===== src/rtl/dump_sequencer.sv =====
// Walks section_mask lowest bit first: one transmit_en per section, an optional gap after each transmit_done, and a timeout while waiting.
// First transmit_en follows an accepted start by 2 edges; start is ignored while busy, and the only backpressure is waiting for transmit_done.
module dump_sequencer #(
  parameter int GAP_CYCLES     = 16,
  parameter int TIMEOUT_CYCLES = 8000000,
  parameter int CNT_W          = 24
) (
  input  logic       clk,
  input  logic       rstn,
  input  logic       start,
  input  logic [4:0] section_mask,
  input  logic       transmit_done,
  output logic [4:0] transmit_sel,
  output logic       transmit_en,
  output logic       busy,
  output logic       cipher_hold,
  output logic       done,
  output logic       timeout_err,
  output logic [2:0] sections_sent
);
  typedef enum logic [2:0] {IDLE, SCAN, ISSUE, WAIT_DONE, GAP, FINISH} state_t;

  localparam logic [CNT_W-1:0] TIMEOUT_LAST = CNT_W'(TIMEOUT_CYCLES - 1);
  localparam logic [CNT_W-1:0] GAP_LAST     = CNT_W'(GAP_CYCLES - 1);

  state_t           state, state_nx;
  logic [4:0]       pending, pending_nx, sel_nx, lowest;
  logic [CNT_W-1:0] cnt, cnt_nx;
  logic             en_nx, busy_nx, done_nx, err_nx;
  logic [2:0]       sent_nx;

  // Two's-complement trick isolates the lowest pending section.
  assign lowest      = pending & (~pending + 5'd1);
  assign cipher_hold = busy;

  always_ff @(posedge clk or negedge rstn) begin
    if (!rstn) begin
      state         <= IDLE;
      pending       <= '0;
      cnt           <= '0;
      transmit_sel  <= '0;
      transmit_en   <= 1'b0;
      busy          <= 1'b0;
      done          <= 1'b0;
      timeout_err   <= 1'b0;
      sections_sent <= '0;
    end else begin
      state         <= state_nx;
      pending       <= pending_nx;
      cnt           <= cnt_nx;
      transmit_sel  <= sel_nx;
      transmit_en   <= en_nx;
      busy          <= busy_nx;
      done          <= done_nx;
      timeout_err   <= err_nx;
      sections_sent <= sent_nx;
    end
  end

  always_comb begin
    state_nx   = state;
    pending_nx = pending;
    cnt_nx     = cnt;
    sel_nx     = transmit_sel;
    en_nx      = 1'b0;
    busy_nx    = busy;
    done_nx    = 1'b0;
    err_nx     = timeout_err;
    sent_nx    = sections_sent;
    case (state)
      IDLE: begin
        sel_nx = '0;
        if (start) begin
          pending_nx = section_mask;
          busy_nx    = 1'b1;
          err_nx     = 1'b0;
          sent_nx    = '0;
          state_nx   = SCAN;
        end
      end
      SCAN: begin
        if (pending != 5'd0) begin
          sel_nx   = lowest;
          en_nx    = 1'b1;
          state_nx = ISSUE;
        end else begin
          sel_nx   = '0;
          state_nx = FINISH;
        end
      end
      ISSUE: begin
        cnt_nx   = '0;
        state_nx = WAIT_DONE;
      end
      WAIT_DONE: begin
        cnt_nx = cnt + 1'b1;
        // A completion arriving on the timeout cycle still counts as success.
        if (transmit_done) begin
          pending_nx = pending & ~transmit_sel;
          sent_nx    = sections_sent + 3'd1;
          sel_nx     = '0;
          cnt_nx     = '0;
          state_nx   = (GAP_CYCLES == 0) ? SCAN : GAP;
        end else if (cnt == TIMEOUT_LAST) begin
          err_nx     = 1'b1;
          pending_nx = '0;
          sel_nx     = '0;
          state_nx   = FINISH;
        end
      end
      GAP: begin
        sel_nx = '0;
        cnt_nx = cnt + 1'b1;
        if (cnt == GAP_LAST) state_nx = SCAN;
      end
      FINISH: begin
        sel_nx   = '0;
        done_nx  = 1'b1;
        busy_nx  = 1'b0;
        state_nx = IDLE;
      end
      default: state_nx = IDLE;
    endcase
  end
endmodule


===== config.mk =====
export PLATFORM = ihp-sg13g2
export DESIGN_NAME = dump_sequencer
export DESIGN_NICKNAME = d
export VERILOG_FILES = /design/src/rtl/dump_sequencer.sv
export SDC_FILE = /design/constraint.sdc
export NUM_CORES = 1
export LEC_CHECK = 0
export CAP_MARGIN = 30
export CORE_ASPECT_RATIO = 1.4
export CORE_MARGIN = 24
export CORE_UTILIZATION = 30
export DETAILED_ROUTE_END_ITERATION = 16
export DONT_BUFFER_PORTS = 1
export GPL_ROUTABILITY_DRIVEN = 0
export PLACE_DENSITY = 0.41
export SLEW_MARGIN = 20
export SYNTH_ARGS = -nofsm -noshare
export SYNTH_HDL_FRONTEND = slang
export SYNTH_SLANG_ARGS = --single-unit

===== constraint.sdc =====
create_clock -name clk -period 2 [get_ports clk]
set_input_delay 0.4 -clock clk [delete_from_list [all_inputs] [get_ports clk]]
set_output_delay 0.4 -clock clk [all_outputs]
set_load 0.01 [all_outputs]

## Word-level counts from Yosys, hierarchy flattened

Index checks and enable logic that the tools add are counted.

| storage, ports and cells | value |
|---|---|
| register bits | 44 |
| bits of input ports | 9 |
| output and inout bits | 13 |
| logic and storage cells | 69 |

| operators by class | value |
|---|---|
| add/subtract/negate cells | 3 |
| equality and inequality tests | 13 |
| mux-type cells | 27 |
| bitwise operators | 4 |
| reductions and logical operators | 13 |

Operators with widths:

| kind | number |
|---|---|
| case mux 24 bit (3 select lines) | 1 |
| 2-to-1 mux 5 bit | 5 |
| adder 24 x 1 -> 24 bit, second input constant | 1 |
| == test 24 x 23 -> 1 bit, second input constant | 1 |
| == test 24 x 4 -> 1 bit, second input constant | 1 |
| 2-to-1 mux 24 bit | 1 |
| 2-to-1 mux 3 bit | 7 |
| case mux 3 bit (5 select lines) | 1 |
| case mux 5 bit (3 select lines) | 1 |
| bitwise AND 5 bit | 2 |
| != test 2 bit, second input constant | 5 |
| inverter 5 bit | 2 |
| case mux 5 bit (2 select lines) | 1 |
| AND reduction 3 bit | 3 |
| 2-to-1 mux 1 bit | 7 |
| == test 3 x 2 -> 1 bit, second input constant | 2 |
| == test 3 bit, second input constant | 2 |
| case mux 3 bit (2 select lines) | 1 |
| nonzero test 3 bit | 2 |
| adder 5 x 1 -> 5 bit, second input constant | 1 |
| nonzero test 5 bit | 1 |
| case mux 1 bit (2 select lines) | 2 |
| AND reduction 2 bit | 2 |
| AND reduction 4 bit | 1 |
| 6 further kinds | 7 |

## Longest topological paths before layout

Gate-level depths: netlist of run 1.

| logic depth | value |
|---|---|
| depth in word-level cells | 5 |
| gate-level depth with buffers | 8 |
| depth with buffers taken out | 5 |

## Least setup slack after synthesis of run 1

OpenSTA, ideal clock, no wires.

| timing | value |
|---|---|
| kind | register to register |
| start | reg cnt[9] |
| end | reg cnt[21] |
| setup time | 125 ps |
| arrival time | 1049 ps |
| required time | 1875 ps |
| slack | 826 ps |
| stages on the path, launching flop included | 7 |
| buffers on the path | 1 |
| clock period less this slack | 1174 ps |
| cells stage by stage | dfrbpq_1 and3_1 and4_1 buf_1 nand4_1 or4_1 a21oi_1 |

| on the way | value |
|---|---|
| word-level cells in the longest chain between the ends | 3 |

Ends and longest elaborated chain:

| what | line | source |
|---|---|---|
| from (decl) | 28 | `logic [CNT_W-1:0] cnt, cnt_nx;` |
| from (signal assigned) | 50 | `cnt <= cnt_nx;` |
| adder 24 x 1 -> 24 bit * | 96, 113 |  |
| 2-to-1 mux 24 bit | 98 | `if (transmit_done) begin` |
| case mux 24 bit (3 select lines) * | 70 | `case (state)` |

Mark *: on every way between the ends. The rest lies on a longest branch, timed or not.
A chain may end at the register's enable or synchronous reset.

## Worst setup path in the final report of run 1

| timing | value |
|---|---|
| start | reg state[2] |
| end | reg cnt[14] |

| on the way | value |
|---|---|
| word-level cells in the longest chain between the ends | 2 |
| elaborated cells between the ends (all ways) | 5 |
| those cells by class | eq/ne: 3; mux: 1; reduce/logical: 1 |

Ends and longest elaborated chain:

| what | line | source |
|---|---|---|
| from (decl) | 26 | `state_t state, state_nx;` |
| from (signal assigned) | 48 | `state <= state_nx;` |
| == test 3 bit / == test 3 x 2 -> 1 bit (equally long branches) | 70 |  |
| case mux 24 bit (3 select lines) / nonzero test 3 bit (equally long branches) | -- |  |

Several ways; a longest one is shown, not always the timed one.

==> impl_metrics.env, run 1 <==
export IMPL_antenna_cells=0
export IMPL_hp_class="in -> async"
export IMPL_drive_gt1_share_pct=3.754
export IMPL_post_route_period_util_pct=82.60
export IMPL_rows=37
export IMPL_p_comb_share_pct=3.5
export IMPL_ant_nets=0
export IMPL_grt_first_pass_wirelength_mm=14.87
export IMPL_cap_violations=0
export IMPL_rsz0062_at_grt="false"
export IMPL_drt_pass1_iterations=4
export IMPL_grt_overflow=0
export IMPL_cts_root_buf="buf_8"
export IMPL_synth_cell_types=29
export IMPL_cts_hold_buffers=0
export IMPL_cts_resized=0
export IMPL_ys_top_cells_by_area="dfrbpq_1 (49%), o21ai_1 (6.7%), a21o_1 (4.6%), nand3_1 (3.7%), nand2_1 (3.6%)"
export IMPL_drt_initial_drc_count=96
export IMPL_ios=22
export IMPL_crit_arrival_ns=1.70
export IMPL_hold_violations=0
export IMPL_fin_crit_ns=1.652
export IMPL_final_cell_mix="dfrbpq_1 (44), o21ai_1 (33), nand2_1 (22)"
export IMPL_layout_commonest_cell="dfrbpq_1"
export IMPL_core_mm2=0.01437
export IMPL_nWellTaps=0
export IMPL_stdcell_area_mm2=0.004629
export IMPL_clkSinkCount=44
export IMPL_synth_fp_nets=289
export IMPL_final_nets=300
export IMPL_track_usage_pct=4.762
export IMPL_htree_levels=3
export IMPL_start_kind="register"
export IMPL_worstMarginPinSlew_ns=0.3461
export IMPL_crit_family="simple AND/OR/NAND/NOR gates"
export IMPL_crit_chain="buf_1, nand3b_1, nand2b_1, nand2_2, buf_1, nand3_1, o21ai_1"
export IMPL_wl_mm=9.435
export IMPL_peakVddDrop_v=0.002881
export IMPL_numCtsBuffers=9
export IMPL_p_int_mw=1.607
export IMPL_ys_seq_area_share_pct=48.51
export IMPL_critical_path_max_stage_delay_ns=0.32
export IMPL_skew_ns=0.002777
export IMPL_antenna_found_initial=0
export IMPL_dpl_instance_area_mm2=0.004394
export IMPL_die_h_um=192
export IMPL_power_density_mw_per_mm2=418.4
export IMPL_worst_setup_path_type="reg -> reg"
export IMPL_swShare_pct=16.99
export IMPL_ys_seq_elements=44
export IMPL_start_util_pct=30.93
export IMPL_p_leak_nw=618.6
export IMPL_dp_cells=280
export IMPL_cpMaxStageDelayCell="nand2b_1"
export IMPL_p_clk_share_pct=29.9
export IMPL_syn_to_final_growth_pct=4.165
export IMPL_relSlewSlack_pct=86.20
export IMPL_grt_max_degree=45
export IMPL_cts_path_max_buffers=2
export IMPL_worst_path_most_repeated_cell="buf_1"
export IMPL_critical_path_buf_inv_count=2
export IMPL_drv_fanout=0
export IMPL_drc_errors=0
export IMPL_dieArea_mm2=0.02896
export IMPL_tns_ns=0
export IMPL_synthCells=280
export IMPL_seq_power_share_pct=66.6
export IMPL_cp_end_kind="register"
export IMPL_switchingPower_mw=0.3290
export IMPL_port_buffers=0
export IMPL_grt_pass1_vias=2123
export IMPL_clkSlewWorstSetupHoldPaths_ns=0.03
export IMPL_wl_per_cell_um=32.20
export IMPL_maxSlewViolCount=0
export IMPL_avgSynthCellArea_um2=15.87
export IMPL_dp_slack_ns=0.3589
export IMPL_via_per_inst=7.229
export IMPL_yosysTopAreaCellShare_pct=48.51
export IMPL_fmaxAchievable_mhz=605.4
export IMPL_fin_cells=293
export IMPL_outcome="complete, no violations"
export IMPL_worstPathRequired_ns=2.04
export IMPL_timing_final_ws_setup_ns=0.3481
export IMPL_setup_viol=0
export IMPL_ys_warn_count=1
export IMPL_die_x_um=150.9
export IMPL_cts_setup_buffers=0
export IMPL_insertion_delay_ns=0.18
export IMPL_vias=2118
export IMPL_dp_hpwl_mm=6.905
export IMPL_syn_area_mm2=0.004443
export IMPL_crit_fanout=7
export IMPL_cts_tree="built"
export IMPL_synth_area_leader_cell="dfrbpq_1"
==> area by class of cell <==
cell class	count	area [um^2]
clock inverter	4	21.77
multi-input combinational	208	2061
inverter	14	76.20
timing repair buffer	14	101.6
clock buffer	9	212.3
fill	980	9738
sequential	44	2156
==> state kept, by name, summed over array words and instances (netlist names) <==
signal         flops
state              3
pending            5
transmit_sel       5
done               1
sections_sent      3
timeout_err        1
cnt               24
busy               1
transmit_en        1
==> metrics by stage <==
stage	util (%)	power, mW	hold WS (ns)
floorplan	-	1.357	0.2873
global placement	30.59	1.367	0.3028
detailed placement	30.59	1.367	0.3172
CTS	32.22	1.955	0.3221
global route	32.22	2.004	0.3232
finish	32.22	1.936	0.3240
==> worst paths after layout <==
kind	start	endpoint	slack, ns	cells after the start
worst max-delay path	state[2]	cnt[14]	0.35	7
worst max register to register	state[2]	cnt[14]	0.35	7
worst min-delay path	rstn	pending[1]	0.32	0
worst min register to register	cnt[16]	cnt[16]	0.33	2
min in group clk	cnt[16]	cnt[16]	0.33	2
max in group asynchronous	rstn	cnt[17]	1.64	0
==> layer usage <==
| metal | vias up | routed length (um) | global-route usage (%) |
|---|---|---|---|
| Metal5 | - | 0 | 0 |
| Metal4 | 0 | 177 | 0 |
| Metal3 | 29 | 3847 | 6.833 |
| Metal2 | 1036 | 5410 | 12.84 |
| Metal1 | 1053 | - | - |
==> Yosys cell counts, drive strengths merged <==
master,n
buf,14
o21ai,33
a21o,16
xnor2,1
and4,4
or4,4
nand3b,2
nor4,7
or2,6
nor2b,2
xor2,7
and2,14
inv,14
a21oi,12
nor2,17
dfrbpq,44
nand2,23
nor3,9
and3,6
mux2,1
nand4,11
nand3,18
a22oi,9
nand2b,6
==> power groups by stage <==
stage | Sequential (mW) | Clock [mW] | Combinational (mW)
finish | 1.29 | 0.579 | 0.0682
floorplan | 1.28 | 0 | 0.0768
global route | 1.30 | 0.629 | 0.0781
global placement | 1.30 | 0 | 0.0685
detailed placement | 1.30 | 0 | 0.0685
CTS | 1.29 | 0.598 | 0.0682
==> logic make-up (layout without fill, tap and decap cells) <==
logic type	count (synthesis)	after routing	share of synthesized area [%]
AOI/OAI and AO/OA	70	70	15.96
DFF	44	44	48.51
muxes	1	1	0.4084
and+or+nand+nor	129	129	27.40
buffers and inverters	28	41	5.105
xor gates and xnor gates	8	8	2.614
Power figures use the tool's default switching activity.
==> run 2: changes to the inputs <==
clock period = 1.55 ns   (was 2 ns; I/O delays follow)
==> impl_metrics.env, run 2 (same netlist as run 1, synthesis figures left out) <==
export IMPL_drive_gt1_share_pct=4.013
export IMPL_hold_violations=0
export IMPL_insertion_delay_ns=0.18
export IMPL_ios=22
export IMPL_skew_ns=0.002795
export IMPL_htree_levels=3
export IMPL_grt_max_degree=45
export IMPL_track_usage_pct=4.852
export IMPL_metal4_wirelength_um=102
export IMPL_hp_class="in -> async"
export IMPL_post_route_period_util_pct=91.35
export IMPL_regMostFlops="cnt"
export IMPL_layout_commonest_cell="dfrbpq_1"
export IMPL_fin_crit_ns=1.416
export IMPL_grt_overflow=0
export IMPL_crit_fanout=7
export IMPL_antenna_cells=0
export IMPL_grt_pass1_vias=2107
export IMPL_cap_violations=0
export IMPL_antenna_found_initial=0
export IMPL_drt_pass1_iterations=4
export IMPL_final_cell_mix="dfrbpq_1 (44), o21ai_1 (33), nand2_1 (22)"
export IMPL_cts_path_max_buffers=2
export IMPL_core_mm2=0.01437
export IMPL_wl_metal3_mm=3.804
export IMPL_final_nets=306
export IMPL_p_total_mw=2.494
export IMPL_p_comb_share_pct=3.6
export IMPL_maxSlewViolCount=0
export IMPL_die_h_um=192
export IMPL_port_buffers=0
export IMPL_rsz0062_at_grt="false"
export IMPL_wl_per_cell_um=31.82
export IMPL_p_leak_nw=618.2
export IMPL_fmaxAchievable_mhz=706.3
export IMPL_timing_final_ws_setup_ns=0.1341
export IMPL_cts_setup_buffers=0
export IMPL_cp_end_kind="register"
export IMPL_worstMarginPinSlew_ns=0.3600
export IMPL_seq_power_share_pct=66.6
export IMPL_start_util_pct=30.93
export IMPL_cts_tree="built"
export IMPL_dp_slack_ns=0.1551
export IMPL_swShare_pct=16.84
export IMPL_via_per_inst=6.950
export IMPL_syn_to_final_growth_pct=5.186
export IMPL_rows=37
export IMPL_grt_first_pass_wirelength_mm=15.07
export IMPL_crit_arrival_ns=1.46
export IMPL_outcome="complete, no violations"
export IMPL_dp_hpwl_mm=7.020
export IMPL_wl_metal2_mm=5.606
export IMPL_cts_root_buf="buf_8"
export IMPL_drv_fanout=0
export IMPL_clkSlewWorstSetupHoldPaths_ns=0.03
export IMPL_tns_ns=0
export IMPL_p_int_mw=2.074
export IMPL_setup_viol=0
export IMPL_clkSinkCount=44
export IMPL_wl_mm=9.513
export IMPL_peakVddDrop_v=0.002734
export IMPL_ant_nets=0
export IMPL_dieArea_mm2=0.02896
export IMPL_dpl_instance_area_mm2=0.004438
export IMPL_switchingPower_mw=0.4200
export IMPL_start_kind="register"
export IMPL_die_x_um=150.9
export IMPL_largestRegisters="cnt (24), pending (5), transmit_sel (5)"
export IMPL_p_clk_share_pct=29.8
export IMPL_worst_setup_path_type="reg -> reg"
export IMPL_power_density_mw_per_mm2=533.7
export IMPL_largest_reg_flops=24
export IMPL_relSlewSlack_pct=85.64
export IMPL_rr_worst_depth=5
export IMPL_worstPathRequired_ns=1.60
export IMPL_vias=2078
export IMPL_drt_initial_drc_count=163
export IMPL_stdcell_area_mm2=0.004674
export IMPL_nWellTaps=0
export IMPL_numCtsBuffers=9
export IMPL_drc_errors=0
export IMPL_utilization_pct=32.53
## run 2: cell types whose count changed in the layout (fill, tap and decap cells not counted)
| cell | before | now |
|---|---|---|
| buf_1 | 14 | 19 |
| buf_2 | 0 | 1 |
## run 2: path summary, 6_finish.rpt
| kind | from | end | slack (ns) |
|---|---|---|---|
| setup / recovery | cnt[9] | cnt[22] | 0.13 |
| hold / removal | rstn | transmit_sel[2] | 0.24 |
| setup reg to reg | cnt[9] | cnt[22] | 0.13 |
| hold reg to reg | pending[2] | pending[2] | 0.33 |
| max in group asynchronous | rstn | cnt[6] | 1.28 |
| min in group clk | section_mask[1] | pending[1] | 0.29 |
## run 2: worst max-delay path, cell delays in order, from the launching register on
cell and delay (ns):
dfrbpq_1 0.24, and3_1 0.21, and4_1 0.27, nand4_1 0.28
or4_1 0.22, a21oi_1 0.07
## run 2: repair_timing
| action | 4_1_cts | 5_1_grt |
|---|---|---|
| hold buffers | 0 | 0 |
| setup endpoints to repair | 0 | 1 |
| resized for setup | 0 | 1 |
## run 2: layout make-up
cell class,count,area (um^2)
clock buffer,9,212.3
clock inverter,4,21.77
fill,974,9693
inverter,14,76.20
multi-input combinational,208,2061
sequential,44,2156
timing repair buffer,20,147.0
## run 2: power groups by stage
stage	logic [mW]	clock network, mW	registers (mW)
after CTS	0.0908	0.776	1.66
after global routing	0.103	0.821	1.67
after detailed placement	0.0902	0	1.67
after floorplan	0.0991	0	1.65
final	0.0906	0.743	1.66
after global placement	0.0914	0	1.68
## run 2: layer usage
layer / up-vias / share of wire, % / global-route usage (%)
Metal3: 26 / 40 / 6.621
Metal4: 0 / 1.1 / 0
Metal1: 1071 / - / -
Metal2: 981 / 59 / 13.51
Metal5: - / 0 / 0
## run 2: per-stage QoR
stage / std cells / hold slack [ns]
global route: 299 / 0.2492
CTS: 299 / 0.2500
detailed placement: 286 / 0.3184
floorplan: 280 / 0.2873
global placement: 286 / 0.3227
finish: 299 / 0.2394
==> run 3: changes to the inputs <==
ABC_AREA = 1   (was default)
CTS_CLUSTER_SIZE = 8   (was default)
GPL_TIMING_DRIVEN = 0   (was default)
PLACE_DENSITY = 0.42   (was 0.41)
==> impl_metrics.env, run 3 <==
export IMPL_die_h_um=185.7
export IMPL_grt_max_degree=45
export IMPL_clkSlewWorstSetupHoldPaths_ns=0.05
export IMPL_start_util_pct=31.36
export IMPL_core_mm2=0.01295
export IMPL_syn_to_final_growth_pct=11.57
export IMPL_worstPathRequired_ns=1.66
export IMPL_fin_crit_ns=1.490
export IMPL_dpl_instance_area_mm2=0.004099
export IMPL_power_density_mw_per_mm2=698.2
export IMPL_crit_arrival_ns=1.60
export IMPL_ys_seq_elements=44
export IMPL_ios=22
export IMPL_utilization_pct=34.99
export IMPL_busiest_layer="Metal2"
export IMPL_die_x_um=146.4
export IMPL_fmaxAchievable_mhz=671.3
export IMPL_cts_root_buf="buf_4"
export IMPL_track_usage_pct=4.447
export IMPL_nWellTaps=0
export IMPL_dp_hpwl_mm=5.865
export IMPL_largestRegisters="cnt (24), pending (5), transmit_sel (5)"
export IMPL_rr_worst_depth=12
export IMPL_final_nets=328
export IMPL_metal3_usage_pct=6.485
export IMPL_rows=35
export IMPL_synth_most_common_cell="inv_1"
export IMPL_port_buffers=0
export IMPL_rr_startpoint="cnt[1]"
export IMPL_hp_class="in -> async"
export IMPL_crit_fanout=5
export IMPL_relSlewSlack_pct=89.38
export IMPL_grt_first_pass_wirelength_mm=13.25
export IMPL_setup_viol=0
export IMPL_post_route_period_util_pct=96.10
export IMPL_synth_area_leader_cell="dfrbpq_1"
export IMPL_outcome="complete, no violations"
export IMPL_start_kind="register"
export IMPL_regMostFlops="cnt"
export IMPL_p_leak_nw=537.0
export IMPL_cts_tree="built"
export IMPL_wl_per_cell_um=25.55
export IMPL_peakVddDrop_v=0.005631
export IMPL_hold_violations=0
export IMPL_r2r_end="cnt[23]"
export IMPL_synthCells=279
export IMPL_num_fill_cells=875
export IMPL_worst_setup_path_type="reg -> reg"
export IMPL_reg2reg_slack_ns=0.06
export IMPL_ys_seq_area_share_pct=53.06
export IMPL_ys_top_cells_by_area="dfrbpq_1 (53%), nand2_1 (6.4%), inv_1 (6.3%), nor2_1 (6.1%), o21ai_1 (6.0%)"
export IMPL_drt_initial_drc_count=97
export IMPL_avgSynthCellArea_um2=14.56
export IMPL_cp_end_kind="register"
export IMPL_timing_final_ws_setup_ns=0.06041
export IMPL_metal4_usage_pct=0
export IMPL_worstMarginPinSlew_ns=0.2663
export IMPL_synth_common_cells="inv_1 (47), dfrbpq_1 (44), nand2_1 (36)"
export IMPL_dp_slack_ns=-0.3971
export IMPL_ys_warn_count=1
export IMPL_rsz0062_at_grt="true"
export IMPL_insertion_delay_ns=0.23
export IMPL_skew_ns=0.006765
export IMPL_syn_area_mm2=0.004062
export IMPL_drv_fanout=0
export IMPL_maxSlewViolCount=0
export IMPL_largest_reg_flops=24
export IMPL_gr_usage_metal2_pct=12.00
export IMPL_stdcell_area_mm2=0.004532
export IMPL_cts_path_max_buffers=2
export IMPL_dieArea_mm2=0.02718
export IMPL_final_cell_mix="inv_1 (50), dfrbpq_1 (42), nand2_1 (31)"
export IMPL_via_per_inst=5.975
export IMPL_drive_gt1_share_pct=13.40
export IMPL_synth_cell_types=23
export IMPL_vias=1918
export IMPL_grt_overflow=0
export IMPL_drc_errors=0
export IMPL_cap_violations=0
export IMPL_ys_flop_type="dfrbpq_1"
export IMPL_htree_levels=3
export IMPL_numCtsBuffers=9
export IMPL_wl_mm=8.203
export IMPL_antenna_found_initial=0
export IMPL_clkSinkCount=44
export IMPL_ant_nets=0
export IMPL_synth_fp_nets=288
export IMPL_drt_pass1_iterations=4
export IMPL_yosysTopAreaCellShare_pct=53.06
export IMPL_layout_commonest_cell="inv_1"
export IMPL_antenna_cells=0
export IMPL_grt_pass1_vias=2008
## run 3: cell count changes after synthesis, moves of 5 or more
cell | previous run | this run
nand3_1 | 18 | 26
or2_1 | 6 | 0
xor2_1 | 7 | 0
nand2_1 | 22 | 36
and2_1 | 14 | 1
o21ai_1 | 33 | 27
buf_1 | 9 | 4
nor2_1 | 17 | 34
a21o_1 | 16 | 1
inv_1 | 14 | 47
a22oi_1 | 9 | 3
a21oi_1 | 12 | 17
## run 3: power by group
| group | switching (mW) | total (mW) | internal (mW) |
|---|---|---|---|
| Clock | 0.270 | 0.492 | 0.222 |
| Combinational | 0.446 | 0.705 | 0.259 |
| Sequential | 0.137 | 1.97 | 1.83 |
## run 3: kinds of logic (layout without fill, tap and decap cells)
group                     count (synthesis)  count (layout)  synth area share [%]
AOI/OAI and AO/OA                        48              48                 10.94
xor gates and xnor gates                  1               1                0.3573
buffers and inverters                    54              96                 7.638
DFF                                      44              44                 53.06
and+or+nand+nor                         132             132                 28.00
## run 3: through the flow
stage	TNS [ns]	total power [mW]	hold WS, ns	std cells
finish	0	3.165	0.1788	321
global route	-0.5240	3.373	0.1508	321
CTS	-0.2825	3.146	0.1794	313
detailed placement	-7.872	2.614	0.2944	284
global placement	-6.760	2.596	0.2958	279
floorplan	0	2.395	0.2722	279
## run 3: cell type report
cell class	count	area, um^2	share of cell area, %
Sequential cell	44	2159	47.64
Buffer	4	32.66	0.7206
Multi-Input combinational cell	181	1649	36.39
Clock inverter	4	21.77	0.4804
Timing Repair Buffer	29	255.8	5.645
Inverter	50	283.0	6.245
Clock buffer	9	130.6	2.882
## run 3: worst max-delay path by stage
stage / from / to / slack, ns / depth (start not counted)
finish: cnt[1] / cnt[23] / 0.06 / 12
CTS: cnt[0] / cnt[21] / -0.04 / 12
global placement: cnt[1] / cnt[21] / -0.38 / 10
detailed placement: cnt[1] / cnt[21] / -0.40 / 10
floorplan: cnt[1] / cnt[22] / 0.11 / 10
global route: cnt[0] / cnt[23] / -0.09 / 12
## run 3: timing repair
item / 4_1_cts / 5_1_grt
resized for setup: 12 / 12
pin swaps: 11 / 13
gates cloned: 0 / 0
hold buffers: 0 / 0
setup endpoints to repair: 33 / 30
setup buffers: 17 / 10
## run 3: critical path, cell delays in order (launching register included)
cell and delay [ns]:
dfrbpq_2 0.20, nand2_2 0.06, nor3_2 0.10, nand4_1 0.11
buf_4 0.11, nor3_2 0.13, nand4_1 0.12, buf_4 0.11
nor3_2 0.16, nand2_2 0.11, inv_4 0.05, nand3_1 0.07
nand2_1 0.04
## run 3: per-layer routing
| metal | wire length [um] | up-vias |
|---|---|---|
| Metal3 | 3241 | 18 |
| Metal2 | 4793 | 860 |
| Metal5 | 0 | - |
| Metal4 | 168 | 0 |
| Metal1 | - | 1040 |
